==> config.mk <==
export PLATFORM = ihp-sg13g2
export DESIGN_NAME = uart_rx_fifo_flat
export DESIGN_NICKNAME = d
export VERILOG_FILES = /design/src/rtl/uart_rx_fifo_if.sv /design/src/rtl/uart_rx_fifo.sv /design/src/flat_wrapper.sv
export SDC_FILE = /design/constraint.sdc
export NUM_CORES = 1
export LEC_CHECK = 0
export ABC_AREA = 1
export BUFFER_PORTS_ARGS = -buffer_cell sg13g2_buf_4
export CELL_PAD_IN_SITES_DETAIL_PLACEMENT = 1
export CELL_PAD_IN_SITES_GLOBAL_PLACEMENT = 2
export CORE_UTILIZATION = 37
export CTS_BUF_LIST = sg13g2_buf_4 sg13g2_buf_8
export DETAILED_ROUTE_END_ITERATION = 6
export PLACE_DENSITY = 0.84
export SYNTH_ARGS = -nofsm -noshare
export SYNTH_HDL_FRONTEND = slang
export SYNTH_SLANG_ARGS = --single-unit
==> constraint.sdc <==
create_clock -name clk -period 1.21 [get_ports clk]
set_input_delay 0.0605 -clock clk [delete_from_list [all_inputs] [get_ports clk]]
set_output_delay 0.0605 -clock clk [all_outputs]
set_load 0.01 [all_outputs]
==> src/rtl/uart_rx_fifo_if.sv <==
// Byte-stream bundle between the UART receiver, the rx FIFO and its consumer.
// slave is the FIFO side; master is the receiver/consumer side.
interface uart_rx_fifo_if #(
  parameter int DEPTH = 16
);
  localparam int CW = $clog2(DEPTH) + 1;

  logic [7:0]    rx_data;
  logic          rx_done;
  logic [7:0]    m_data;
  logic          m_valid;
  logic          m_ready;
  logic [CW-1:0] level;
  logic          almost_full;
  logic          overflow;
  logic          ovf_clear;

  modport slave (
    input  rx_data, rx_done, m_ready, ovf_clear,
    output m_data, m_valid, level, almost_full, overflow
  );

  modport master (
    output rx_data, rx_done, m_ready, ovf_clear,
    input  m_data, m_valid, level, almost_full, overflow
  );
endinterface

==> src/rtl/uart_rx_fifo.sv <==
// First-word-fall-through byte FIFO behind the UART receiver.
// Pushes on rx_done, pops on m_valid & m_ready, reports level, almost_full
// and a sticky overflow flag. All outputs come straight from registers.
module uart_rx_fifo #(
  parameter int DEPTH        = 16,
  parameter int AFULL_THRESH = 12
) (
  input  logic           clk,
  input  logic           rst_n,
  uart_rx_fifo_if.slave  bus
);
  localparam int AW = $clog2(DEPTH);
  localparam int CW = AW + 1;

  logic [DEPTH-1:0][7:0] mem;
  logic [AW-1:0]         wr_ptr, rd_ptr;
  logic [CW-1:0]         count;
  logic                  ovf;

  logic full, empty, push, pop, drop;

  // Handshake decode: a full FIFO still accepts a byte when one leaves the
  // same cycle, so only full-without-pop drops.
  always_comb begin
    full  = (count == CW'(DEPTH));
    empty = (count == '0);
    pop   = !empty && bus.m_ready;
    push  = bus.rx_done && (!full || pop);
    drop  = bus.rx_done && full && !pop;
  end

  // Storage and write pointer; reset clears the array so m_data reads 0.
  always_ff @(posedge clk) begin
    if (!rst_n) begin
      for (int i = 0; i < DEPTH; i++) mem[i] <= '0;
      wr_ptr <= '0;
    end else if (push) begin
      mem[wr_ptr] <= bus.rx_data;
      wr_ptr      <= wr_ptr + AW'(1);
    end
  end

  // Read pointer advances on every accepted pop.
  always_ff @(posedge clk) begin
    if (!rst_n)   rd_ptr <= '0;
    else if (pop) rd_ptr <= rd_ptr + AW'(1);
  end

  // Occupancy: simultaneous push and pop cancel out.
  always_ff @(posedge clk) begin
    if (!rst_n) count <= '0;
    else begin
      case ({push, pop})
        2'b10:   count <= count + CW'(1);
        2'b01:   count <= count - CW'(1);
        default: count <= count;
      endcase
    end
  end

  // Sticky overflow; a drop in the same cycle as a clear keeps it set.
  always_ff @(posedge clk) begin
    if (!rst_n)             ovf <= 1'b0;
    else if (drop)          ovf <= 1'b1;
    else if (bus.ovf_clear) ovf <= 1'b0;
  end

  // Outputs derived only from registered state.
  always_comb begin
    bus.m_data      = mem[rd_ptr];
    bus.m_valid     = !empty;
    bus.level       = count;
    bus.almost_full = (count >= CW'(AFULL_THRESH));
    bus.overflow    = ovf;
  end
endmodule

==> src/flat_wrapper.sv <==
// flat-port wrapper written by rule: the top's interface ports become plain ports
module uart_rx_fifo_flat 
#(
  parameter int DEPTH        = 16,
  parameter int AFULL_THRESH = 12
)
  (clk, rst_n, bus_rx_data, bus_rx_done, bus_m_ready, bus_ovf_clear, bus_m_data, bus_m_valid, bus_level, bus_almost_full, bus_overflow);
  uart_rx_fifo_if #(.DEPTH(DEPTH)) bus_i ();
  input  logic clk;
  input  logic rst_n;
  input wire logic [$bits(bus_i.rx_data)-1:0] bus_rx_data;
  input wire logic [$bits(bus_i.rx_done)-1:0] bus_rx_done;
  input wire logic [$bits(bus_i.m_ready)-1:0] bus_m_ready;
  input wire logic [$bits(bus_i.ovf_clear)-1:0] bus_ovf_clear;
  output wire logic [$bits(bus_i.m_data)-1:0] bus_m_data;
  output wire logic [$bits(bus_i.m_valid)-1:0] bus_m_valid;
  output wire logic [$bits(bus_i.level)-1:0] bus_level;
  output wire logic [$bits(bus_i.almost_full)-1:0] bus_almost_full;
  output wire logic [$bits(bus_i.overflow)-1:0] bus_overflow;
  assign bus_i.rx_data = bus_rx_data;
  assign bus_i.rx_done = bus_rx_done;
  assign bus_i.m_ready = bus_m_ready;
  assign bus_i.ovf_clear = bus_ovf_clear;
  assign bus_m_data = bus_i.m_data;
  assign bus_m_valid = bus_i.m_valid;
  assign bus_level = bus_i.level;
  assign bus_almost_full = bus_i.almost_full;
  assign bus_overflow = bus_i.overflow;
  uart_rx_fifo #(.DEPTH(DEPTH), .AFULL_THRESH(AFULL_THRESH)) u_core (.clk(clk), .rst_n(rst_n), .bus(bus_i));
endmodule
==> out/metrics.cfg, run 1 <==
[outcome]
violations=fanout limit, setup timing
status=finished, violations left

[sta]
hold_ws_ns=0.02686
hold_viol_final=0
setup_viol=12
maxSlewHeadroom=0.8690
grt_setup_unrepaired=true
worst_pin_slew_ns=0.3284
min_period_over_period=1.284
clock_skew_ns=0.01100
setup_slack_ns=-0.3433
fmax_mhz=643.8
finalCriticalPeriod_ns=1.553
finalMaxSlewViolations=0
drv_fanout=1

[clocking]
clock_latency_ns=0.31
cts-root-buf=buf_8
path_clk_slew_ns=0.03
cts_tree=built
htree_num_levels=5
clockBufferDepth=3
numClockSinks=142
cts_buffers=49

[logic_synthesis]
yosys-top-cells-area=dfrbpq_1 53%, a21oi_1 13%, o21ai_1 12%
synth_mux_area_frac=0.004132
postSynthAreaPerCell_um2=15.09
synth_area_um2=13170
synth_top_area_cell=dfrbpq_1
synth_warnings=1
ys_seq_elements=142
ys_seq_area_frac=0.5280
synth_xor_area_frac=0.003305
yosys.area.top_type_share=0.5280
yosys.area_share.simple=0.08291
synth.distinct_cells=25
synth_cells=873
synth_compound_area_frac=0.2674
synth_comb_area_leader=compound AO/OA/AOI/OAI gates

[drt]
wire_per_inst_um=25.05
drtIter0Drc=308
drc=0
wl_um=30710
dr.pass1.iters=4
drtAntennaViolNets=0
via_count=6689
viasPerCell=5.456

[setup_path]
crit_path_end_kind=primary output
crit_type=flop to primary output
reg2reg_slack_ns=-0.01
cp.arrival_ns=1.49
crit_required_ns=1.15
cp-start-kind=flop
critPathMaxFanout=7
r2r-start=u_core.bus.level[2]$_SDFFE_PN0P_
reg2regPathDepth=11
r2r_end=u_core.mem[33]$_SDFFE_PN0P_

[worst_hold_path]
hp-class=input pin to flop
hold_end=u_core.rd_ptr[0]$_SDFFE_PN0P_
whs_path_depth=3
hold_start=bus_m_ready

[power]
ir_drop_uv=9588
power_mw=13.03
p_leak_nw=1059
powerDensity_nw_per_um2=737.0

[cells_and_area]
diodes=0
drive_above_1_share=0.1697
syn2layout_area_growth_pct=34.17
nets=1227
fin_cells=1226

[floorplan]
fp.dieW_um=223.7
num_rows=49
tapCellCount=0
io_pins=29
die_height_um=223.7
start_util=0.3780
die_area_um2=50040
core-area_um2=34850

[global_routing]
grt_use_total=0.08045
grt_overflow=0
grt_pass1_vias=7027
grt_pass1_wl_um=46750
antenna_found_initial=0
grt_max_degree=17

[placement]
post-place-cells=1120
portBuffers=28
place_congestion=0.4811
hpwl_um=22590

[flow_run]
cap_viol_max_count=0

==> flip-flops by register name, indices dropped and copies added, names as in the netlist <==
register / count
u_core.wr_ptr: 4
u_core.mem: 128
u_core.bus.overflow: 1
u_core.rd_ptr: 4
u_core.bus.level: 5
==> metrics by stage <==
step,setup slack (ns),cell area (um^2),util,TNS (ns)
floorplan,-0.02671,14210,-,-0.09295
global placement,-0.1100,15320,0.4397,-0.1470
detailed placement,-0.1433,15320,0.4397,-0.5566
CTS,-0.3288,17120,0.4911,-2.056
global route,-0.4427,17680,0.5072,-5.333
finish,-0.3433,17680,0.5072,-1.990
==> layer usage <==
metal   up-vias  share of wire  GRT usage  routed length [um]
Metal2     2999           0.54     0.1997               16670
Metal5        -              0          0                   0
Metal3      101           0.43     0.1292               13220
Metal1     3589              -          -                   -
Metal4        0          0.027  0.0004350                 823
==> cell type report <==
cell class / instances / area [um^2]
clock buffer: 49 / 1156
clock inverter: 14 / 76.20
fill: 2456 / 17180
tie: 142 / 1031
inverter: 150 / 834.6
sequential: 142 / 6967
multi-input combinational: 509 / 4805
timing repair buffer: 220 / 2807
==> critical path, cell delays in order, from the launching register on <==
cell and delay (ns):
dfrbpq_2 0.23, buf_8 0.11, buf_16 0.07, o21ai_1 0.09
a21oi_2 0.08, a221oi_1 0.07, mux2_1 0.15, o21ai_1 0.22
buf_4 0.17
==> repair_timing <==
| item | CTS | global route |
|---|---|---|
| hold buffers | 11 | 0 |
| gates resized for setup | 50 | 60 |
| setup endpoints to repair | 17 | 132 |
| pin swaps | 14 | 31 |
| endpoints found under the hold margin | 24 | 0 |
| gates cloned | 0 | 0 |
| setup buffers | 15 | 19 |
==> kinds of logic (layout without fill, tap and decap cells) <==
logic type / count (synthesis) / in the layout
XOR/XNOR: 3 / 3
multiplexers: 3 / 3
other: 1 / 142
flip-flops: 142 / 142
buffers and inverters: 221 / 433
AO/OA/AOI/OAI: 379 / 379
AND/OR/NAND/NOR: 124 / 124
==> layout by cell type, fill, tap and decap left out, drive strengths merged, types with 3 or more instances in the layout <==
cell type,count
nand3,32
a21oi,186
a221oi,13
dlygate4sd3,10
mux2,3
nor2,23
inv,164
dfrbpq,142
nand2,55
buf,258
o21ai,172
nor3,10
tiehi,142
a22oi,8
==> synthesized netlist by cell type <==
library cell,instances
nand3_1,32
mux2_1,3
a21oi_1,186
xnor2_1,2
xor2_1,1
nand2_2,17
nor3_1,5
nand2_1,38
o21ai_1,172
a221oi_1,13
a22oi_1,8
nor2b_1,1
tiehi,1
nor2_1,21
inv_1,149
inv_4,1
or2_1,1
buf_1,52
nor2_2,2
nor3_2,5
nand4_1,2
buf_8,3
dfrbpq_1,142
buf_2,1
buf_4,15
==> power by group <==
part,switching [mW],internal [mW]
combinational,1.00,0.868
clock,1.59,2.99
sequential,0.0485,6.52
total,2.64,10.4
==> worst max path at each step <==
stage,from,endpoint,depth (start not counted)
floorplan,u_core.bus.level[0]$_SDFFE_PN0P_,u_core.mem[126]$_SDFFE_PN0P_,11
global placement,u_core.rd_ptr[0]$_SDFFE_PN0P_,bus_m_data[6],8
detailed placement,u_core.rd_ptr[0]$_SDFFE_PN0P_,bus_m_data[6],8
CTS,u_core.rd_ptr[0]$_SDFFE_PN0P_,bus_m_data[6],8
global route,u_core.rd_ptr[0]$_SDFFE_PN0P_,bus_m_data[6],8
finish,u_core.rd_ptr[0]$_SDFFE_PN0P_,bus_m_data[6],8
Note: power is estimated with default switching activity, not from simulation.
==> inputs of run 2 (changes only) <==
--- a/config.mk
+++ b/config.mk
@@ -16,3 +16,4 @@
 export SYNTH_ARGS = -nofsm -noshare
 export SYNTH_HDL_FRONTEND = slang
 export SYNTH_SLANG_ARGS = --single-unit
+export TNS_END_PERCENT = 10
==> out/metrics.cfg, run 2 (synthesis gave the netlist of run 1 again) <==
[drt]
via_count=6609  ; -1.2%
drtIter0Drc=293  ; -4.9%
drtAntennaViolNets=0  ; unchanged
wl_um=30420  ; -0.95%
drc=0  ; unchanged
wl_metal3_um=13070  ; -1.1%
wire_per_inst_um=25.29  ; +0.94%
wl_metal4_um=332  ; -60%
wl_metal2_um=17020  ; +2.1%
viasPerCell=5.494  ; +0.69%
dr.pass1.iters=4  ; unchanged

[cells_and_area]
nFillCells=2439  ; -0.69%
fin_util=0.4975  ; -0.009684
drive_above_1_share=0.1787  ; +0.009062
syn2layout_area_growth_pct=31.61
fin_cells=1203  ; -1.9%
largest_reg_flops=128  ; unchanged
diodes=0  ; unchanged
final_cell_mix=176 x a21oi_1, 172 x o21ai_1, 160 x inv_1
regMostFlops=u_core.mem
nets=1204  ; -1.9%
final_common_cell=a21oi_1

[outcome]
status=finished, violations left
violations=fanout limit, setup timing

[global_routing]
grt_pass1_vias=6942  ; -1.2%
grt_pass1_wl_um=46980  ; +0.49%
grt_overflow=0  ; unchanged
antenna_found_initial=0  ; unchanged
grt_use_total=0.08049  ; about the same
grt_max_degree=17  ; unchanged

[sta]
hold_ws_ns=0.05503  ; +0.02817 ns
finalCriticalPeriod_ns=1.458  ; -0.09556 ns
finalMaxSlewViolations=0  ; unchanged
setup_slack_ns=-0.2477  ; +0.09556 ns
min_period_over_period=1.205  ; -0.07898
worst_pin_slew_ns=0.2825  ; -0.04591 ns
clock_skew_ns=0.007155  ; -0.003847 ns
grt_setup_unrepaired=true
hold_viol_final=0  ; unchanged
drv_fanout=1  ; unchanged
setup_viol=21  ; +9
fmax_mhz=686.0  ; +6.6%
maxSlewHeadroom=0.8873  ; +0.01831

[clocking]
clockBufferDepth=3  ; unchanged
cts-root-buf=buf_8
cts_buffers=49  ; unchanged
numClockSinks=142  ; unchanged
path_clk_slew_ns=0.03  ; about the same
cts_tree=built
htree_num_levels=5  ; unchanged
clock_latency_ns=0.31  ; about the same

[floorplan]
core-area_um2=34850  ; unchanged
io_pins=29  ; unchanged
die_area_um2=50040  ; unchanged
die_height_um=223.7  ; unchanged
fp.dieW_um=223.7  ; unchanged
tapCellCount=0  ; unchanged
start_util=0.3780  ; unchanged
num_rows=49  ; unchanged

[setup_path]
r2r-start=u_core.bus.level[2]$_SDFFE_PN0P_
r2r_end=u_core.bus.level[3]$_SDFFE_PN0P_
slowest_stage=dfrbpq_2
crit_path_max_incr_delay_ns=0.24  ; about the same
crit_required_ns=1.15  ; about the same
crit_type=flop to primary output
cp_num_buf_inv=3  ; unchanged
cp-start-kind=flop
reg2regPathDepth=10  ; -1
critPathMaxFanout=6  ; -1
path_cells=buf_8 -> buf_8 -> o21ai_1 -> a21oi_2 -> a221oi_1 -> nor2_1 -> o21ai_1 -> o21ai_1 -> buf_4
cp.arrival_ns=1.40  ; -0.09 ns
crit_top_cell=o21ai_1
cpLargestDelayFamily=compound AO/OA/AOI/OAI gates
crit_path_end_kind=primary output
reg2reg_slack_ns=-0.09  ; -0.08 ns

[worst_hold_path]
hold_end=u_core.rd_ptr[0]$_SDFFE_PN0P_
whs_path_depth=3  ; unchanged
hold_start=bus_m_ready
hp-class=input pin to flop

[power]
ir_drop_uv=13170  ; +37%
powerDensity_nw_per_um2=743.2  ; +0.84%
switching_power_mw=2.610  ; -1.3%
internal_power_mw=10.28  ; -1.0%
power_mw=12.89  ; -1.1%
pwr-share-clk=0.356  ; +0.004
p_leak_nw=1080  ; +2.0%
p_seq_frac=0.510  ; +0.006
pwr-share-comb=0.134  ; -0.010
switching_share=0.2025  ; -0.0004335

[placement]
post-place-cells=1117  ; -0.27%
portBuffers=28  ; unchanged
hpwl_um=22760  ; +0.75%
place_congestion=0.4697  ; -2.4%

[flow_run]
cap_viol_max_count=0  ; unchanged

-- run 2: power by group through the flow --
stage                     registers (mW)  logic, mW  clock network (mW)
after floorplan                     6.61      0.844                   0
after global placement              6.61       1.44                   0
after detailed placement            6.61       1.47                   0
after CTS                           6.56       1.61                4.62
after global routing                6.57       1.91                4.86
final                               6.57       1.73                4.59
-- run 2: worst max-delay path by stage --
| stage | cells after the start | slack [ns] | start | endpoint |
|---|---|---|---|---|
| finish | 9 | -0.25 | u_core.rd_ptr[0]$_SDFFE_PN0P_ | bus_m_data[5] |
| global route | 9 | -0.37 | u_core.rd_ptr[0]$_SDFFE_PN0P_ | bus_m_data[5] |
| CTS | 9 | -0.29 | u_core.rd_ptr[0]$_SDFFE_PN0P_ | bus_m_data[5] |
| detailed placement | 8 | -0.08 | u_core.rd_ptr[0]$_SDFFE_PN0P_ | bus_m_data[6] |
| global placement | 9 | -0.06 | u_core.rd_ptr[0]$_SDFFE_PN0P_ | bus_m_data[2] |
| floorplan | 11 | -0.03 | u_core.bus.level[0]$_SDFFE_PN0P_ | u_core.mem[126]$_SDFFE_PN0P_ |
-- run 2: repair_timing --
| action | 4_1_cts | 5_1_grt |
|---|---|---|
| hold buffers | 11 | 0 |
| setup buffers | 3 | 10 |
| endpoints found under the setup margin | 26 | 139 |
| hold endpoints to repair | 23 | 0 |
| pin swaps | 12 | 26 |
| resized for setup | 40 | 61 |
-- run 2: area by class of cell --
| cell class | instances | area [um^2] | share of cell area |
|---|---|---|---|
| clock buffers | 49 | 1156 | 0.06666 |
| flip-flops and latches | 142 | 6965 | 0.4017 |
| clock inverters | 14 | 76.20 | 0.004395 |
| inverters | 150 | 834.6 | 0.04814 |
| multi-input cells | 509 | 4834 | 0.2788 |
| repair buffers | 197 | 2442 | 0.1409 |
| tie cells | 142 | 1031 | 0.05944 |
-- run 2: layer usage --
layer	share of wire	vias to the layer above	GRT usage
Metal5	0	-	0
Metal2	0.56	3009	0.2030
Metal3	0.43	52	0.1271
Metal1	-	3548	-
Metal4	0.011	0	0
-- run 2: stage by stage --
step / setup WS [ns] / setup TNS [ns] / instance area [um^2]
after floorplan: -0.03212 / -0.1194 / 14200
after global placement: -0.06090 / -0.2583 / 15280
after detailed placement: -0.07590 / -0.4816 / 15280
after CTS: -0.2901 / -2.191 / 16910
after global routing: -0.3691 / -9.529 / 17340
final: -0.2477 / -1.810 / 17340
-- run 2: tightest hold or removal path, delay by kind of cell --
family                 cells  cell delay, ns
AO/OA/AOI/OAI              1            0.13
AND/OR/NAND/NOR            1            0.06
buffers and inverters      1            0.07
==> inputs of run 3 (changes only) <==
--- a/config.mk
+++ b/config.mk
@@ -13,6 +13,7 @@
 export CTS_BUF_LIST = sg13g2_buf_4 sg13g2_buf_8
 export DETAILED_ROUTE_END_ITERATION = 6
 export PLACE_DENSITY = 0.84
+export REMOVE_ABC_BUFFERS = 1
 export SYNTH_ARGS = -nofsm -noshare
 export SYNTH_HDL_FRONTEND = slang
 export SYNTH_SLANG_ARGS = --single-unit
==> out/metrics.cfg, run 3 (synthesis gave the netlist of run 1 again) <==
[sta]
hold_viol_final=0  ; unchanged
finalCriticalPeriod_ns=1.477  ; +0.01941 ns
setup_slack_ns=-0.2672  ; -0.01941 ns
finalMaxSlewViolations=0  ; unchanged
hold_ws_ns=0.03938  ; -0.01566 ns
worst_pin_slew_ns=0.2439  ; -0.03855 ns
clock_skew_ns=0.01048  ; +0.003320 ns
maxSlewHeadroom=0.9027  ; +0.01538
fmax_mhz=677.0  ; -1.3%
drv_fanout=1  ; unchanged
grt_setup_unrepaired=true
min_period_over_period=1.221  ; +0.01604
setup_viol=9  ; -57%

[drt]
wl_um=32240  ; +6.0%
drtIter0Drc=306  ; +4.4%
viasPerCell=5.595  ; +1.8%
via_count=6798  ; +2.9%
drc=0  ; unchanged
drtAntennaViolNets=0  ; unchanged
wire_per_inst_um=26.54  ; +5.0%
dr.pass1.iters=6  ; +2

[flow_run]
cap_viol_max_count=0  ; unchanged

[floorplan]
io_pins=29  ; unchanged
start_util=0.3780  ; unchanged
tapCellCount=0  ; unchanged
core-area_um2=34850  ; unchanged
num_rows=49  ; unchanged
fp.dieW_um=223.7  ; unchanged
die_area_um2=50040  ; unchanged
die_height_um=223.7  ; unchanged

[cells_and_area]
fin_area_um2=17570  ; +1.3%
drive_above_1_share=0.1835  ; +0.004819
diodes=0  ; unchanged
final_common_cell=a21oi_1
nets=1216  ; +1.0%
nFillCells=2434  ; -0.21%
regMostFlops=u_core.mem
largest_reg_flops=128  ; unchanged
fin_cells=1215  ; +1.0%
syn2layout_area_growth_pct=33.34
final_cell_mix=180 x a21oi_1, 172 x o21ai_1, 159 x inv_1

[outcome]
status=finished, violations left
violations=fanout limit, setup timing

[power]
p_leak_nw=1072  ; -0.75%
ir_drop_uv=14710  ; +12%
powerDensity_nw_per_um2=733.4  ; -1.3%

[clocking]
clockBufferDepth=3  ; unchanged
path_clk_slew_ns=0.02  ; about the same
cts_tree=built
numClockSinks=142  ; unchanged
cts_buffers=49  ; unchanged
htree_num_levels=5  ; unchanged
cts-root-buf=buf_8
clock_latency_ns=0.31  ; about the same

[global_routing]
grt_pass1_wl_um=49170  ; +4.7%
antenna_found_initial=0  ; unchanged
grt_pass1_vias=7109  ; +2.4%
grt_use_total=0.08543  ; +0.004944
grt_overflow=0  ; unchanged
grt_max_degree=17  ; unchanged

[setup_path]
crit_path_end_kind=primary output
critPathMaxFanout=7  ; +1
crit_type=flop to primary output
cp.arrival_ns=1.42  ; +0.02 ns
crit_required_ns=1.15  ; about the same
cp-start-kind=flop

[placement]
placed_area_um2=15320  ; +0.31%
portBuffers=28  ; unchanged
place_congestion=0.4799  ; +2.2%
pre_cts_slack_ns=-0.05851  ; +0.01739 ns
post-place-cells=1122  ; +0.45%
hpwl_um=24400  ; +7.2%

[worst_hold_path]
hp-class=input pin to flop

run 3: changes by cell type in the layout (fill, tap and decap cells not counted), moves of 4 or more:
cell / change
nand2_2: -8
a21oi_1: +4
buf_2: +11
nand2_1: +8
buf_8: +7
buf_4: -6
a21oi_2: -4
run 3: metrics by stage:
stage | power (mW) | util | setup TNS [ns]
global placement | 8.061 | 0.4397 | -0.06296
CTS | 12.85 | 0.4910 | -1.851
detailed placement | 8.095 | 0.4397 | -0.2882
floorplan | 7.318 | - | -10.46
global route | 13.37 | 0.5041 | -7.369
finish | 12.88 | 0.5041 | -1.784
run 3: power by group:
group	internal [mW]	switching (mW)
registers	6.52	0.0519
logic	0.790	0.964
clock network	2.99	1.56
total	10.3	2.58
run 3: routing by layer:
metal	track usage	routed length, um	share of wire
Metal4	0	1064	0.033
Metal5	0	42	0.0013
Metal3	0.1310	13720	0.43
Metal2	0.2204	17410	0.54
run 3: critical path, stage by stage (launching register included):
cell,delay (ns)
dfrbpq_2,0.23
buf_2,0.10
nand2_2,0.07
inv_4,0.06
buf_8,0.09
buf_2,0.09
a221oi_1,0.08
mux2_1,0.13
o21ai_1,0.12
buf_4,0.14
run 3: repair_timing:
action / CTS / global route
hold buffers: 7 / 1
endpoints found under the hold margin: 14 / 3
endpoints found under the setup margin: 48 / 133
setup buffers: 7 / 17
resized for setup: 68 / 55
pin swaps: 15 / 22
cloned: 0 / 0
run 3: final timing paths:
kind,from,endpoint,slack [ns],depth (start not counted)
worst max-delay path,u_core.rd_ptr[0]$_SDFFE_PN0P_,bus_m_data[6],-0.27,9
worst min-delay path,bus_m_ready,u_core.rd_ptr[0]$_SDFFE_PN0P_,0.04,3
worst max register to register,u_core.bus.level[0]$_SDFFE_PN0P_,u_core.mem[118]$_SDFFE_PN0P_,0,11
worst min register to register,u_core.mem[50]$_SDFFE_PN0P_,u_core.mem[50]$_SDFFE_PN0P_,0.28,2
run 3: layout make-up:
| cell class | count | area (um^2) | share of cell area |
|---|---|---|---|
| multi-input cells | 509 | 4794 | 0.2729 |
| inverters | 150 | 836.4 | 0.04761 |
| tie cells | 142 | 1031 | 0.05867 |
| repair buffers | 209 | 2707 | 0.1541 |
| clock buffers | 49 | 1156 | 0.06579 |
| clock inverters | 14 | 76.20 | 0.004338 |
| flip-flops and latches | 142 | 6967 | 0.3966 |
